[config.mk]
export PLATFORM = ihp-sg13g2
export DESIGN_NAME = pwm_demod
export DESIGN_NICKNAME = d
export VERILOG_FILES = /design/src/rtl/pwm_demod.sv
export SDC_FILE = /design/constraint.sdc
export NUM_CORES = 1
export LEC_CHECK = 0
export BUFFER_PORTS_ARGS = -buffer_cell sg13g2_buf_2
export CAP_MARGIN = 40
export CORE_MARGIN = 24
export CORE_UTILIZATION = 50
export DETAILED_ROUTE_END_ITERATION = 10
export PLACE_DENSITY_LB_ADDON = 0.15
export REMOVE_ABC_BUFFERS = 1
export SYNTH_ARGS = -nofsm -noshare
export SYNTH_HDL_FRONTEND = slang
export SYNTH_SLANG_ARGS = --single-unit
export TNS_END_PERCENT = 5
[constraint.sdc]
create_clock -name clk -period 1.9 [get_ports clk]
set_input_delay 0.38 -clock clk [delete_from_list [all_inputs] [get_ports clk]]
set_output_delay 0.38 -clock clk [all_outputs]
set_load 0.1 [all_outputs]
[src/rtl/pwm_demod.sv]
// PWM receive demodulator: recovers a LEVEL_W-bit sample per 2^LEVEL_W-clock frame.
// Flags dead input (stuck) and frames of the wrong length (period_err).
module pwm_demod #(
  parameter int LEVEL_W = 8
) (
  input  logic               clk,
  input  logic               rst,
  input  logic               pwm_in,
  output logic [LEVEL_W-1:0] level,
  output logic               level_valid,
  output logic               stuck,
  output logic               period_err
);

  typedef enum logic [1:0] {
    IDLE,
    MEASURE,
    STUCK
  } state_e;

  localparam logic [LEVEL_W:0] FRAME = {1'b1, {LEVEL_W{1'b0}}};
  localparam logic [LEVEL_W:0] TMO   = '1;
  localparam logic [LEVEL_W:0] ONE   = {{LEVEL_W{1'b0}}, 1'b1};

  state_e             state_q;
  logic               s1_q;
  logic               s2_q;
  logic               prev_q;
  logic [LEVEL_W:0]   period_q;
  logic [LEVEL_W:0]   high_q;
  logic [LEVEL_W-1:0] level_q;
  logic               valid_q;
  logic               stuck_q;
  logic               err_q;

  logic               edge_d;
  logic [LEVEL_W-1:0] clamp_d;
  logic [LEVEL_W-1:0] fill_d;

  assign edge_d  = s2_q & ~prev_q;
  assign clamp_d = high_q[LEVEL_W] ? '1 : high_q[LEVEL_W-1:0];
  assign fill_d  = s2_q ? '1 : '0;

  always_ff @(posedge clk or negedge rst) begin
    if (!rst) begin
      state_q  <= IDLE;
      s1_q     <= 1'b0;
      s2_q     <= 1'b0;
      prev_q   <= 1'b0;
      period_q <= '0;
      high_q   <= '0;
      level_q  <= '0;
      valid_q  <= 1'b0;
      stuck_q  <= 1'b0;
      err_q    <= 1'b0;
    end else begin
      s1_q    <= pwm_in;
      s2_q    <= s1_q;
      prev_q  <= s2_q;
      valid_q <= 1'b0;
      err_q   <= 1'b0;
      unique case (state_q)
        IDLE: begin
          if (edge_d) begin
            period_q <= ONE;
            high_q   <= ONE;
            state_q  <= MEASURE;
          end else if (period_q == TMO) begin
            state_q  <= STUCK;
            stuck_q  <= 1'b1;
            level_q  <= fill_d;
            valid_q  <= 1'b1;
            period_q <= ONE;
          end else begin
            period_q <= period_q + ONE;
          end
        end
        MEASURE: begin
          if (edge_d) begin
            if (period_q == FRAME) begin
              level_q <= clamp_d;
              valid_q <= 1'b1;
            end else begin
              err_q <= 1'b1;
            end
            period_q <= ONE;
            high_q   <= ONE;
          end else if (period_q == TMO) begin
            state_q  <= STUCK;
            stuck_q  <= 1'b1;
            level_q  <= fill_d;
            valid_q  <= 1'b1;
            period_q <= ONE;
          end else begin
            period_q <= period_q + ONE;
            high_q   <= high_q + {{LEVEL_W{1'b0}}, s2_q};
          end
        end
        STUCK: begin
          // An edge restarts measurement; the level only follows a full frame.
          if (edge_d) begin
            stuck_q  <= 1'b0;
            period_q <= ONE;
            high_q   <= ONE;
            state_q  <= MEASURE;
          end else if (period_q == FRAME) begin
            level_q  <= fill_d;
            valid_q  <= 1'b1;
            period_q <= ONE;
          end else begin
            period_q <= period_q + ONE;
          end
        end
        default: state_q <= IDLE;
      endcase
    end
  end

  assign level       = level_q;
  assign level_valid = valid_q;
  assign stuck       = stuck_q;
  assign period_err  = err_q;

endmodule

==> impl_summary.log, run 1 <==
[metrics] run status: complete, no violations
[metrics] max-capacitance violation count: 0
[metrics] most area-hungry cell type in the Yosys netlist: sg13g2_dfrbpq_1
[metrics] All-Layer GR Usage: about 4.8%
[metrics] Resized cells post-CTS: 0
[metrics] clk_skew: 0.005848 ns
[metrics] type of destination of the critical path: register
[metrics] global route hottest layer: Metal2
[metrics] P per Cell Area: 460.5 nW/µm²
[metrics] initial antenna violation count: 0
[metrics] wire length of the first global-routing pass: 9338 µm
[metrics] max frequency: 690.7 MHz
[metrics] routability-driven placement congestion ratio: 0.4670
[metrics] Hold WC Path Type: reg -> reg
[metrics] combinational cell fraction of total power: 12.8%
[metrics] net count reported at finish: about 240
[metrics] post-synthesis sequential element count: 34
[metrics] post-detailed-route DRC marker count: 0
[metrics] most frequent standard cell in the layout excluding fill and tap cells: sg13g2_dfrbpq_1
[metrics] clock share of power: around a fifth
[metrics] number of buffers inserted by port buffering: 13
[metrics] DRC violation total after the first TritonRoute iteration: between 100 and 150
[metrics] setup repair after global routing missed its margin: no
[metrics] core outline area: 6169 µm²
[metrics] area fraction of the dominant cell type after synthesis: about 50%
[metrics] largest net degree at the start of global routing: 9
[metrics] Design Power: 1.687 mW
[metrics] Max VDD drop: 3248 µV
[metrics] number of max-fanout violations in the final report: 0
[metrics] total I/O pin count: 14
[metrics] leftover overflow at the end of global routing: 0
[metrics] number of sinks on the clock net: 34
[metrics] static leakage: 167.1 nW
[metrics] number of search-and-repair iterations in the first detailed-routing pass: 4
[metrics] TritonCTS clock tree: built
[metrics] portion of total power attributed to sequential cells: 66.4%
[metrics] Seq/Total Area, Yosys: 49.92%
[metrics] Global Route Metal3 Usage: ~8%
[metrics] Metal4 Track Usage GR: 0%
[metrics] maximum fanout encountered on the critical timing path: 8
[metrics] clock root buffer master: sg13g2_buf_4
[metrics] endpoints failing setup: 0
[metrics] fraction of final layout cells sized beyond drive strength 1: 11.07%
[metrics] final worst path period share: between 70% and 80%
[metrics] detailed-placement wirelength estimate: 4172 µm
[metrics] Net Sw Frac: 21.56%
[metrics] number of global-route vias before repair: 1598
[metrics] maximum buffer depth of the clock tree: 2
[metrics] number of instances in the placed design: 229
[metrics] total via count after detailed routing: 1595
[metrics] Tightest Pin Transition: 0.3337 ns
[metrics] arrival time at the worst endpoint: 1.55 ns
[metrics] Rows: 20
[metrics] die boundary width: roughly 130 µm
[metrics] number of well taps: 0
[metrics] mapped cell area: between 3000 and 4000 µm²
[metrics] antenna diode count: 0
[metrics] final critical delay including setup and external delays: about 1.4 ns
[metrics] warnings from Yosys: 1
[metrics] final slew viol count: 0
[metrics] Setup TNS Final: 0 ns
[metrics] Post-Route WL: roughly 5600 µm
[metrics] top library cells by usage in the layout, fill and taps aside: 34 x sg13g2_dfrbpq_1, 24 x sg13g2_o21ai_1, 23 x sg13g2_nor2_1
[metrics] routed length per instance: between 20 and 25 µm
[metrics] setup bufs post-CTS: 0
[metrics] overall die height: ~130 µm
[metrics] CTS hold repair buffers: 0
[metrics] count of different cell masters after synthesis: 28
[metrics] switching power: 0.3637 mW
[metrics] H-tree lvl count: 3
[metrics] average vias per placed instance: 6.537
[metrics] post-synthesis to final-layout area growth: 9.788%
[metrics] DIE AREA: about 17000 µm²
[metrics] post-route insts no fill: 244
[metrics] Max transition margin: 86.69%
[metrics] Pint: 1.323 mW
[metrics] Critical Path Start Type: register
[metrics] critical path class: reg -> reg
[metrics] final core utilization: 59.38%
[metrics] final count of hold timing violations: 0
[metrics] required time of the worst setup path: roughly 2.0 ns
[metrics] worst hold-check slack: a little under 0.2 ns
[metrics] post-synthesis cell count: 208
[metrics] number of antenna-violating nets in the routed design: 0
[metrics] effective utilization at floorplan: 54.09%
[metrics] syn_area_per_cell: 16.04 µm²
[metrics] clock-pin transition on the worst setup and hold timing paths: about 0.04 ns
[metrics] clock insertion delay at the later pin of the skew report: 0.22 ns
[metrics] biggest area contributors in the synthesized netlist: sg13g2_dfrbpq_1 50%, sg13g2_o21ai_1 6.5%, sg13g2_nor2_1 5.0%, sg13g2_a21o_1 3.8%, sg13g2_nor3_1 3.3%
[metrics] Metal2 routing resource usage after global routing: 11.69%
[metrics] number of CTS-inserted buffers: 9
==> synthesized netlist by cell type <==
cell type / count
sg13g2_nand2b_1: 6
sg13g2_nor2_1: 23
sg13g2_xor2_1: 5
sg13g2_nor3_2: 2
sg13g2_a21oi_1: 5
sg13g2_nand2_1: 11
sg13g2_and2_1: 1
sg13g2_a21o_1: 10
sg13g2_a221oi_1: 1
sg13g2_nand3_1: 10
sg13g2_buf_4: 2
sg13g2_o21ai_1: 24
sg13g2_inv_1: 12
sg13g2_and4_1: 3
sg13g2_or3_1: 1
sg13g2_nand4_1: 7
sg13g2_or2_1: 2
sg13g2_nor4_1: 4
sg13g2_xnor2_1: 6
sg13g2_and3_1: 1
sg13g2_mux2_1: 2
sg13g2_a22oi_1: 8
sg13g2_dfrbpq_1: 34
sg13g2_nor2b_1: 6
sg13g2_buf_1: 8
sg13g2_a21oi_2: 1
sg13g2_nor3_1: 12
sg13g2_nor2b_2: 1
==> stage by stage <==
stage | area [µm²] | setup WS, ns
4_1_cts | 3663 | 0.5000
6_report | 3663 | 0.4522
5_1_grt | 3663 | 0.3029
2_1_floorplan | 3250 | 0.6807
3_5_place_dp | 3500 | 0.5286
3_3_place_gp | 3500 | 0.5956
==> power groups by stage <==
stage          Combinational, mW  Sequential, mW  Clock [mW]
6_report                   0.216            1.12       0.350
5_1_grt                    0.237            1.13       0.394
3_3_place_gp               0.216            1.13           0
3_5_place_dp               0.217            1.13           0
2_1_floorplan             0.0936            1.19           0
4_1_cts                    0.220            1.12       0.363
==> registers in the layout, indices dropped and copies added, names as in the netlist <==
name	cells
state_q	2
period_err	1
prev_q	1
level	8
s2_q	1
period_q	9
level_valid	1
stuck	1
s1_q	1
high_q	9
==> worst max-delay path: stages (launching register included) <==
cell	delay (ns)
sg13g2_dfrbpq_1	0.22
sg13g2_nand4_1	0.32
sg13g2_nor3_2	0.31
sg13g2_nor2_1	0.22
sg13g2_a22oi_1	0.13
sg13g2_a21o_1	0.12
==> cell type report <==
| class | count | area (µm²) |
|---|---|---|
| Inverter | 12 | 65.32 |
| Timing Repair Buffer | 31 | 250.4 |
| Sequential cell | 34 | 1666 |
| Clock buffer | 9 | 130.6 |
| Clock inverter | 6 | 32.66 |
| Fill cell | 360 | 2506 |
| Multi-Input combinational cell | 152 | 1519 |
==> final timing paths <==
path / slack, ns / cells after the start / from / to
max: 0.45 / 5 / period_q[4]$_DFFE_PN0P_ / level[2]$_DFFE_PN0P_
max in group asynchronous: 1.09 / 3 / rst / stuck$_DFFE_PN0P_
min in group asynchronous: 0.39 / 1 / rst / s1_q$_DFF_PN0_
min: 0.20 / 0 / s1_q$_DFF_PN0_ / s2_q$_DFF_PN0_
min reg2reg: 0.20 / 0 / s1_q$_DFF_PN0_ / s2_q$_DFF_PN0_
max reg2reg: 0.45 / 5 / period_q[4]$_DFFE_PN0P_ / level[2]$_DFFE_PN0P_
==> layer usage <==
layer / vias to the layer above / routed length [µm]
Metal1: 827 / -
Metal2: 748 / 2771
Metal3: 20 / 2665
Metal4: 0 / 133
Metal5: - / 0
==> logic make-up (layout without fill, tap and decap cells) <==
group / Yosys count / count (layout) / synth area share [%]
AOI/OAI and AO/OA: 49 / 49 / 15.16
xor gates and xnor gates: 11 / 11 / 4.786
buffers and inverters: 22 / 58 / 4.568
DFF: 34 / 34 / 49.92
muxes: 2 / 2 / 1.088
and+or+nand+nor: 90 / 90 / 24.47
Note: power is estimated with default switching activity, not from simulation.
==> run 2: changes to the inputs <==
clock period = 1.3 ns   (was 1.9 ns; I/O delays follow)
==> run 2 against run 1 <==
Compared with the run above: routed wire length grew 4.5%; clock skew shrank 0.0011 ns; sequential cell count is the same; combinational power grew 51%; fmax grew 19%; cell area grew 3.4%.
==> impl_summary.log, run 2 (same netlist as run 1, synthesis figures left out) <==
[metrics] run status: complete, no violations (unchanged)
[metrics] number of antenna-violating nets in the routed design: 0 (unchanged)
[metrics] routed wire length on Metal3: 2700 µm (was 2665 µm)
[metrics] final count of hold timing violations: 0 (unchanged)
[metrics] final critical delay including setup and external delays: 1.212 ns (was 1.448 ns)
[metrics] post-route insts no fill: 255 (was 244)
[metrics] antenna diode count: 0 (unchanged)
[metrics] highest metal layer with signal wires: Metal4 (unchanged)
[metrics] type of destination of the critical path: register (unchanged)
[metrics] die boundary width: 129.7 µm (unchanged)
[metrics] final core utilization: 61.38% (was 59.38%)
[metrics] combinational cell fraction of total power: 13.2% (was 12.8%)
[metrics] portion of total power attributed to sequential cells: 65.9% (was 66.4%)
[metrics] clock root buffer master: sg13g2_buf_4 (unchanged)
[metrics] total I/O pin count: 14 (unchanged)
[metrics] number of buffers inserted by port buffering: 13 (unchanged)
[metrics] worst hold-check slack: 0.1235 ns (was 0.1979 ns)
[metrics] top library cells by usage in the layout, fill and taps aside: 34 x sg13g2_dfrbpq_1, 24 x sg13g2_o21ai_1, 24 x sg13g2_buf_1 (was 34 x sg13g2_dfrbpq_1, 24 x sg13g2_o21ai_1, 23 x sg13g2_nor2_1)
[metrics] number of well taps: 0 (unchanged)
[metrics] effective utilization at floorplan: 54.09% (unchanged)
[metrics] clock insertion delay at the later pin of the skew report: 0.22 ns (about the same)
[metrics] initial antenna violation count: 0 (unchanged)
[metrics] core outline area: 6169 µm² (unchanged)
[metrics] setup repair after global routing missed its margin: yes (was no)
[metrics] final instance area: 3787 µm² (was 3663 µm²)
[metrics] final worst setup slack: 0.08840 ns (was 0.4522 ns)
[metrics] static leakage: 160.1 nW (was 167.1 nW)
[metrics] maximum buffer depth of the clock tree: 2 (unchanged)
[metrics] Tightest Pin Transition: 0.3423 ns (was 0.3337 ns)
[metrics] critical path class: reg -> reg (unchanged)
[metrics] H-tree lvl count: 3 (unchanged)
[metrics] clk_skew: 0.004724 ns (was 0.005848 ns)
[metrics] post-placement worst setup slack: 0.03583 ns (was 0.5286 ns)
[metrics] required time of the worst setup path: 1.41 ns (was 2.01 ns)
[metrics] max frequency: 825.4 MHz (was 690.7 MHz)
[metrics] Post-Route WL: 5818 µm (was 5569 µm)
[metrics] switching power: 0.5448 mW (was 0.3637 mW)
[metrics] wire length of the first global-routing pass: 9691 µm (was 9338 µm)
[metrics] Max VDD drop: 7357 µV (was 3248 µV)
[metrics] clock share of power: 20.9% (was 20.8%)
[metrics] fraction of final layout cells sized beyond drive strength 1: 13.73% (was 11.07%)
[metrics] number of max-fanout violations in the final report: 0 (unchanged)
[metrics] endpoints failing setup: 0 (unchanged)
[metrics] Net Sw Frac: 21.94% (was 21.56%)
[metrics] overall die height: 129.7 µm (unchanged)
[metrics] number of CTS-inserted buffers: 9 (unchanged)
[metrics] average vias per placed instance: 6.384 (was 6.537)
[metrics] routed length per instance: 22.82 µm (about the same)
[metrics] count of fill cells added during filler insertion: 355 (was 360)
[metrics] TritonCTS clock tree: built (unchanged)
[metrics] DIE AREA: 16820 µm² (unchanged)
[metrics] Pint: 1.938 mW (was 1.323 mW)
[metrics] number of global-route vias before repair: 1672 (was 1598)
[metrics] routability-driven placement congestion ratio: 0.4649 (was 0.4670)
[metrics] post-synthesis to final-layout area growth: 13.49% (was 9.788%)
[metrics] net count reported at finish: 254 (was 243)
[metrics] detailed-placement wirelength estimate: 4241 µm (was 4172 µm)
[metrics] total Metal4 wirelength after detailed routing: 170 µm (was 133 µm)
[metrics] Rows: 20 (unchanged)
[metrics] most frequent standard cell in the layout excluding fill and tap cells: sg13g2_dfrbpq_1 (unchanged)
[metrics] Max transition margin: 86.35% (was 86.69%)
[metrics] arrival time at the worst endpoint: 1.32 ns (was 1.55 ns)
[metrics] final worst path period share: 93.20% (was 76.20%)
[metrics] number of sinks on the clock net: 34 (unchanged)
[metrics] final slew viol count: 0 (unchanged)
[metrics] post-detailed-route DRC marker count: 0 (unchanged)
[metrics] largest net degree at the start of global routing: 9 (unchanged)
[metrics] Setup TNS Final: 0 ns (unchanged)
[metrics] Placed Instance Area: 3551 µm² (was 3500 µm²)
[metrics] number of search-and-repair iterations in the first detailed-routing pass: 4 (unchanged)
[metrics] All-Layer GR Usage: 4.938% (was 4.833%)
[metrics] Critical Path Start Type: register (unchanged)
[metrics] Design Power: 2.483 mW (was 1.687 mW)
[metrics] clock-pin transition on the worst setup and hold timing paths: 0.04 ns (about the same)
[metrics] maximum fanout encountered on the critical timing path: 8 (unchanged)
[metrics] P per Cell Area: 655.7 nW/µm² (was 460.5 nW/µm²)
[metrics] DRC violation total after the first TritonRoute iteration: 92 (was 108)
[metrics] total via count after detailed routing: 1628 (was 1595)
[metrics] number of instances in the placed design: 236 (was 229)
[metrics] max-capacitance violation count: 0 (unchanged)
[metrics] length of routed wiring on Metal2: 2947 µm (was 2771 µm)
[metrics] leftover overflow at the end of global routing: 0 (unchanged)
[metrics] Hold WC Path Type: in -> reg (was reg -> reg)
[run 2: cell types whose count changed in the layout (fill, tap and decap cells not counted), sizes merged]
| cell | previous run | this run |
|---|---|---|
| buf | 40 | 51 |
[run 2: area by class of cell]
| class | instances | area, µm² | area share (%) |
|---|---|---|---|
| Clock buffer | 9 | 130.6 | 3.450 |
| Clock inverter | 6 | 32.66 | 0.8625 |
| Inverter | 12 | 65.32 | 1.725 |
| Multi-Input combinational cell | 152 | 1550 | 40.92 |
| Sequential cell | 34 | 1666 | 43.99 |
| Timing Repair Buffer | 42 | 342.9 | 9.056 |
[run 2: path summary, 6_finish.rpt]
path / cells after the start / end / start / slack (ns)
worst max-delay path: 6 / level[4]$_DFFE_PN0P_ / period_q[0]$_DFFE_PN0P_ / 0.09
worst min-delay path: 1 / s1_q$_DFF_PN0_ / pwm_in / 0.12
worst max register to register: 6 / level[4]$_DFFE_PN0P_ / period_q[0]$_DFFE_PN0P_ / 0.09
worst min register to register: 0 / s2_q$_DFF_PN0_ / s1_q$_DFF_PN0_ / 0.20
max in group asynchronous: 2 / level[0]$_DFFE_PN0P_ / rst / 0.71
min in group asynchronous: 1 / level[5]$_DFFE_PN0P_ / rst / 0.29
[run 2: power by group through the flow]
stage          combinational [mW]  sequential (mW)  clock [mW]
4_1_cts                     0.329             1.64       0.533
3_3_place_gp                0.324             1.65           0
6_report                    0.327             1.64       0.518
3_5_place_dp                0.327             1.65           0
5_1_grt                     0.359             1.65       0.581
2_1_floorplan               0.137             1.75           0
[run 2: worst max-delay path, cell delays in order, from the launching register on]
cell             delay [ns]
sg13g2_dfrbpq_1        0.24
sg13g2_nand4_1         0.15
sg13g2_buf_4           0.12
sg13g2_nor3_2          0.17
sg13g2_nor2_1          0.18
sg13g2_a22oi_1         0.12
sg13g2_a21o_1          0.12
[run 2: layer usage]
layer   vias up  GRT usage, %
Metal2      753         11.91
Metal5        -             0
Metal3       28         8.157
Metal1      847             -
Metal4        0        0.1063
[run 2: what timing repair did]
action	CTS	global route
hold buffers	0	0
setup buffers	0	4
endpoints found under the setup margin	0	17
resized for setup	0	7
==> run 3: changes to the inputs <==
==> constraint.sdc (replaced) <==
create_clock -name clk -period 1.2 [get_ports clk]
set_input_delay 0.24 -clock clk [delete_from_list [all_inputs] [get_ports clk]]
set_output_delay 0.24 -clock clk [all_outputs]
set_load 0.02 [all_outputs]
==> run 3 against run 2 <==
Compared with the run above: via count grew 2.6%; global-route usage grew 0.16 points; worst hold slack lost 0.015 ns; critical endpoint is now level[1]$_DFFE_PN0P_; sequential share of layout area shrank 1.4 points.
==> impl_summary.log, run 3 (same netlist as run 1, synthesis figures left out) <==
[metrics] run status: complete, no violations (unchanged)
[metrics] worst hold-check slack: 0.1090 ns (was 0.1235 ns)
[metrics] static leakage: 158.5 nW (was 160.1 nW)
[metrics] type of destination of the critical path: register (unchanged)
[metrics] number of search-and-repair iterations in the first detailed-routing pass: 4 (unchanged)
[metrics] core outline area: 6169 µm² (unchanged)
[metrics] most frequent standard cell in the layout excluding fill and tap cells: sg13g2_buf_1 (was sg13g2_dfrbpq_1)
[metrics] delay contributed by the slowest stage of the critical path: 0.20 ns (was 0.24 ns)
[metrics] Worst path top cell family by delay: compound AO/OA/AOI/OAI gates (was simple AND/OR/NAND/NOR gates)
[metrics] CTS hold repair buffers: 0 (unchanged)
[metrics] routability-driven placement congestion ratio: 0.4716 (was 0.4649)
[metrics] routed wire length on Metal3: 2779 µm (was 2700 µm)
[metrics] critical path class: reg -> reg (unchanged)
[metrics] leftover overflow at the end of global routing: 0 (unchanged)
[metrics] slowest cell on the critical path: sg13g2_dfrbpq_1 (unchanged)
[metrics] Placed Instance Area: 3698 µm² (was 3551 µm²)
[metrics] DIE AREA: 16820 µm² (unchanged)
[metrics] number of global-route vias before repair: 1695 (was 1672)
[metrics] ordered cell list for the critical path: buf_1 -> nand2b_1 -> nor2_1 -> buf_2 -> o21ai_1 -> a22oi_1 -> a21o_1 (was nand4_1 -> buf_4 -> nor3_2 -> nor2_1 -> a22oi_1 -> a21o_1)
[metrics] worst path buffer plus inverter count: 2 (was 1)
[metrics] TritonCTS clock tree: built (unchanged)
[metrics] initial antenna violation count: 0 (unchanged)
[metrics] length of routed wiring on Metal2: 2984 µm (was 2947 µm)
[metrics] total via count after detailed routing: 1670 (was 1628)
[metrics] wire length of the first global-routing pass: 9993 µm (was 9691 µm)
[metrics] worst hold path cell count: 1 (unchanged)
[metrics] maximum fanout encountered on the critical timing path: 8 (unchanged)
[metrics] final slew viol count: 0 (unchanged)
[metrics] Rows: 20 (unchanged)
[metrics] final critical delay including setup and external delays: 1.134 ns (was 1.212 ns)
[metrics] number of cells on the worst reg-to-reg path: 7 (was 6)
[metrics] Max transition margin: 91.01% (was 86.35%)
[metrics] max frequency: 882.0 MHz (was 825.4 MHz)
[metrics] Hold WC Path Type: in -> reg (unchanged)
[metrics] number of well taps: 0 (unchanged)
[metrics] clock insertion delay at the later pin of the skew report: 0.22 ns (about the same)
[metrics] count of fill cells added during filler insertion: 326 (was 355)
[metrics] clock root buffer master: sg13g2_buf_4 (unchanged)
[metrics] logic depth of the worst path, buffers included: 7 (was 6)
[metrics] total I/O pin count: 14 (unchanged)
[metrics] overall die height: 129.7 µm (unchanged)
[metrics] detailed-placement wirelength estimate: 4601 µm (was 4241 µm)
[metrics] All-Layer GR Usage: 5.101% (was 4.938%)
[metrics] number of sinks on the clock net: 34 (unchanged)
[metrics] final core utilization: 63.53% (was 61.38%)
[metrics] Max VDD drop: 7689 µV (was 7357 µV)
[metrics] startpoint of the worst register-to-register path: s2_q$_DFF_PN0_ (was period_q[0]$_DFFE_PN0P_)
[metrics] maximum buffer depth of the clock tree: 2 (unchanged)
[metrics] antenna diode count: 0 (unchanged)
[metrics] clock-pin transition on the worst setup and hold timing paths: 0.04 ns (about the same)
[metrics] total Metal4 wirelength after detailed routing: 201 µm (was 170 µm)
[metrics] Post-Route WL: 5973 µm (was 5818 µm)
[metrics] Design Power: 2.629 mW (was 2.483 mW)
[metrics] net count reported at finish: 270 (was 254)
[metrics] Tightest Pin Transition: 0.2254 ns (was 0.3423 ns)
[metrics] post-synthesis to final-layout area growth: 17.46% (was 13.49%)
[metrics] average vias per placed instance: 6.162 (was 6.384)
[metrics] number of CTS-inserted buffers: 9 (unchanged)
[metrics] post-detailed-route DRC marker count: 0 (unchanged)
[metrics] CP startpoint: s2_q$_DFF_PN0_ (was period_q[0]$_DFFE_PN0P_)
[metrics] routed length per instance: 22.04 µm (was 22.82 µm)
[metrics] largest net degree at the start of global routing: 9 (unchanged)
[metrics] H-tree lvl count: 3 (unchanged)
[metrics] effective utilization at floorplan: 54.09% (unchanged)
[metrics] DRC violation total after the first TritonRoute iteration: 150 (was 92)
[metrics] final worst path period share: 94.48% (was 93.20%)
[metrics] number of max-fanout violations in the final report: 0 (unchanged)
[metrics] setup repair after global routing missed its margin: yes (unchanged)
[metrics] final count of hold timing violations: 0 (unchanged)
[metrics] final worst setup slack: 0.06619 ns (was 0.08840 ns)
[metrics] clk_skew: 0.006202 ns (was 0.004724 ns)
[metrics] top library cells by usage in the layout, fill and taps aside: 36 x sg13g2_buf_1, 32 x sg13g2_dfrbpq_1, 24 x sg13g2_o21ai_1 (was 34 x sg13g2_dfrbpq_1, 24 x sg13g2_o21ai_1, 24 x sg13g2_buf_1)
[metrics] endpoints failing setup: 0 (unchanged)
[metrics] max-capacitance violation count: 0 (unchanged)
[metrics] number of buffers inserted by port buffering: 13 (unchanged)
[metrics] number of antenna-violating nets in the routed design: 0 (unchanged)
[metrics] P per Cell Area: 670.7 nW/µm² (was 655.7 nW/µm²)
[metrics] fraction of final layout cells sized beyond drive strength 1: 15.13% (was 13.73%)
[metrics] Critical Path Start Type: register (unchanged)
[metrics] post-placement worst setup slack: 0.004587 ns (was 0.03583 ns)
[metrics] arrival time at the worst endpoint: 1.24 ns (was 1.32 ns)
[metrics] final instance area: 3919 µm² (was 3787 µm²)
[metrics] worst hold start: pwm_in (unchanged)
[metrics] required time of the worst setup path: 1.31 ns (was 1.41 ns)
[metrics] die boundary width: 129.7 µm (unchanged)
run 3: cell count changes in the layout (fill, tap and decap cells not counted), moves of 2 or more:
cell / before / now
sg13g2_buf_1: 24 / 36
sg13g2_buf_2: 17 / 20
sg13g2_dfrbpq_1: 34 / 32
sg13g2_dfrbpq_2: 0 / 2
run 3: worst paths after layout:
path / to / slack, ns
min in group asynchronous: level_valid$_DFF_PN0_ / 0.26
setup / recovery: level[1]$_DFFE_PN0P_ / 0.07
max in group asynchronous: level[7]$_DFFE_PN0P_ / 0.65
hold reg to reg: s2_q$_DFF_PN0_ / 0.20
hold / removal: s1_q$_DFF_PN0_ / 0.11
setup reg to reg: level[1]$_DFFE_PN0P_ / 0.07
run 3: power breakdown:
part,internal (mW),switching (mW),total [mW]
registers,1.69,0.0467,1.74
logic,0.146,0.187,0.333
clock network,0.289,0.268,0.557
run 3: area by class of cell:
class	count	area (µm²)	share of cell area (%)
Clock buffer	9	130.6	3.333
Clock inverter	6	32.66	0.8333
Multi-Input combinational cell	152	1540	39.31
Sequential cell	34	1669	42.59
Timing Repair Buffer	58	480.8	12.27
Inverter	12	65.32	1.667
run 3: metrics by stage:
step	std cells	setup TNS (ns)
after global placement	253	0
final	271	0
after CTS	270	0
after floorplan	198	-0.1535
after global routing	271	-0.1289
after detailed placement	253	0
run 3: metal layers:
layer	vias to the layer above	track usage (%)	share of wire, %
Metal1	877	-	-
Metal2	758	12.62	50
Metal3	33	8.219	47
Metal4	2	0.05315	3.4
Metal5	-	0	0.12
run 3: timing repair:
action	CTS	global route
setup buffers	2	1
endpoints found under the setup margin	1	19
pin swaps	2	4
endpoints found under the hold margin	0	0
cloned	0	0
resized for setup	0	11
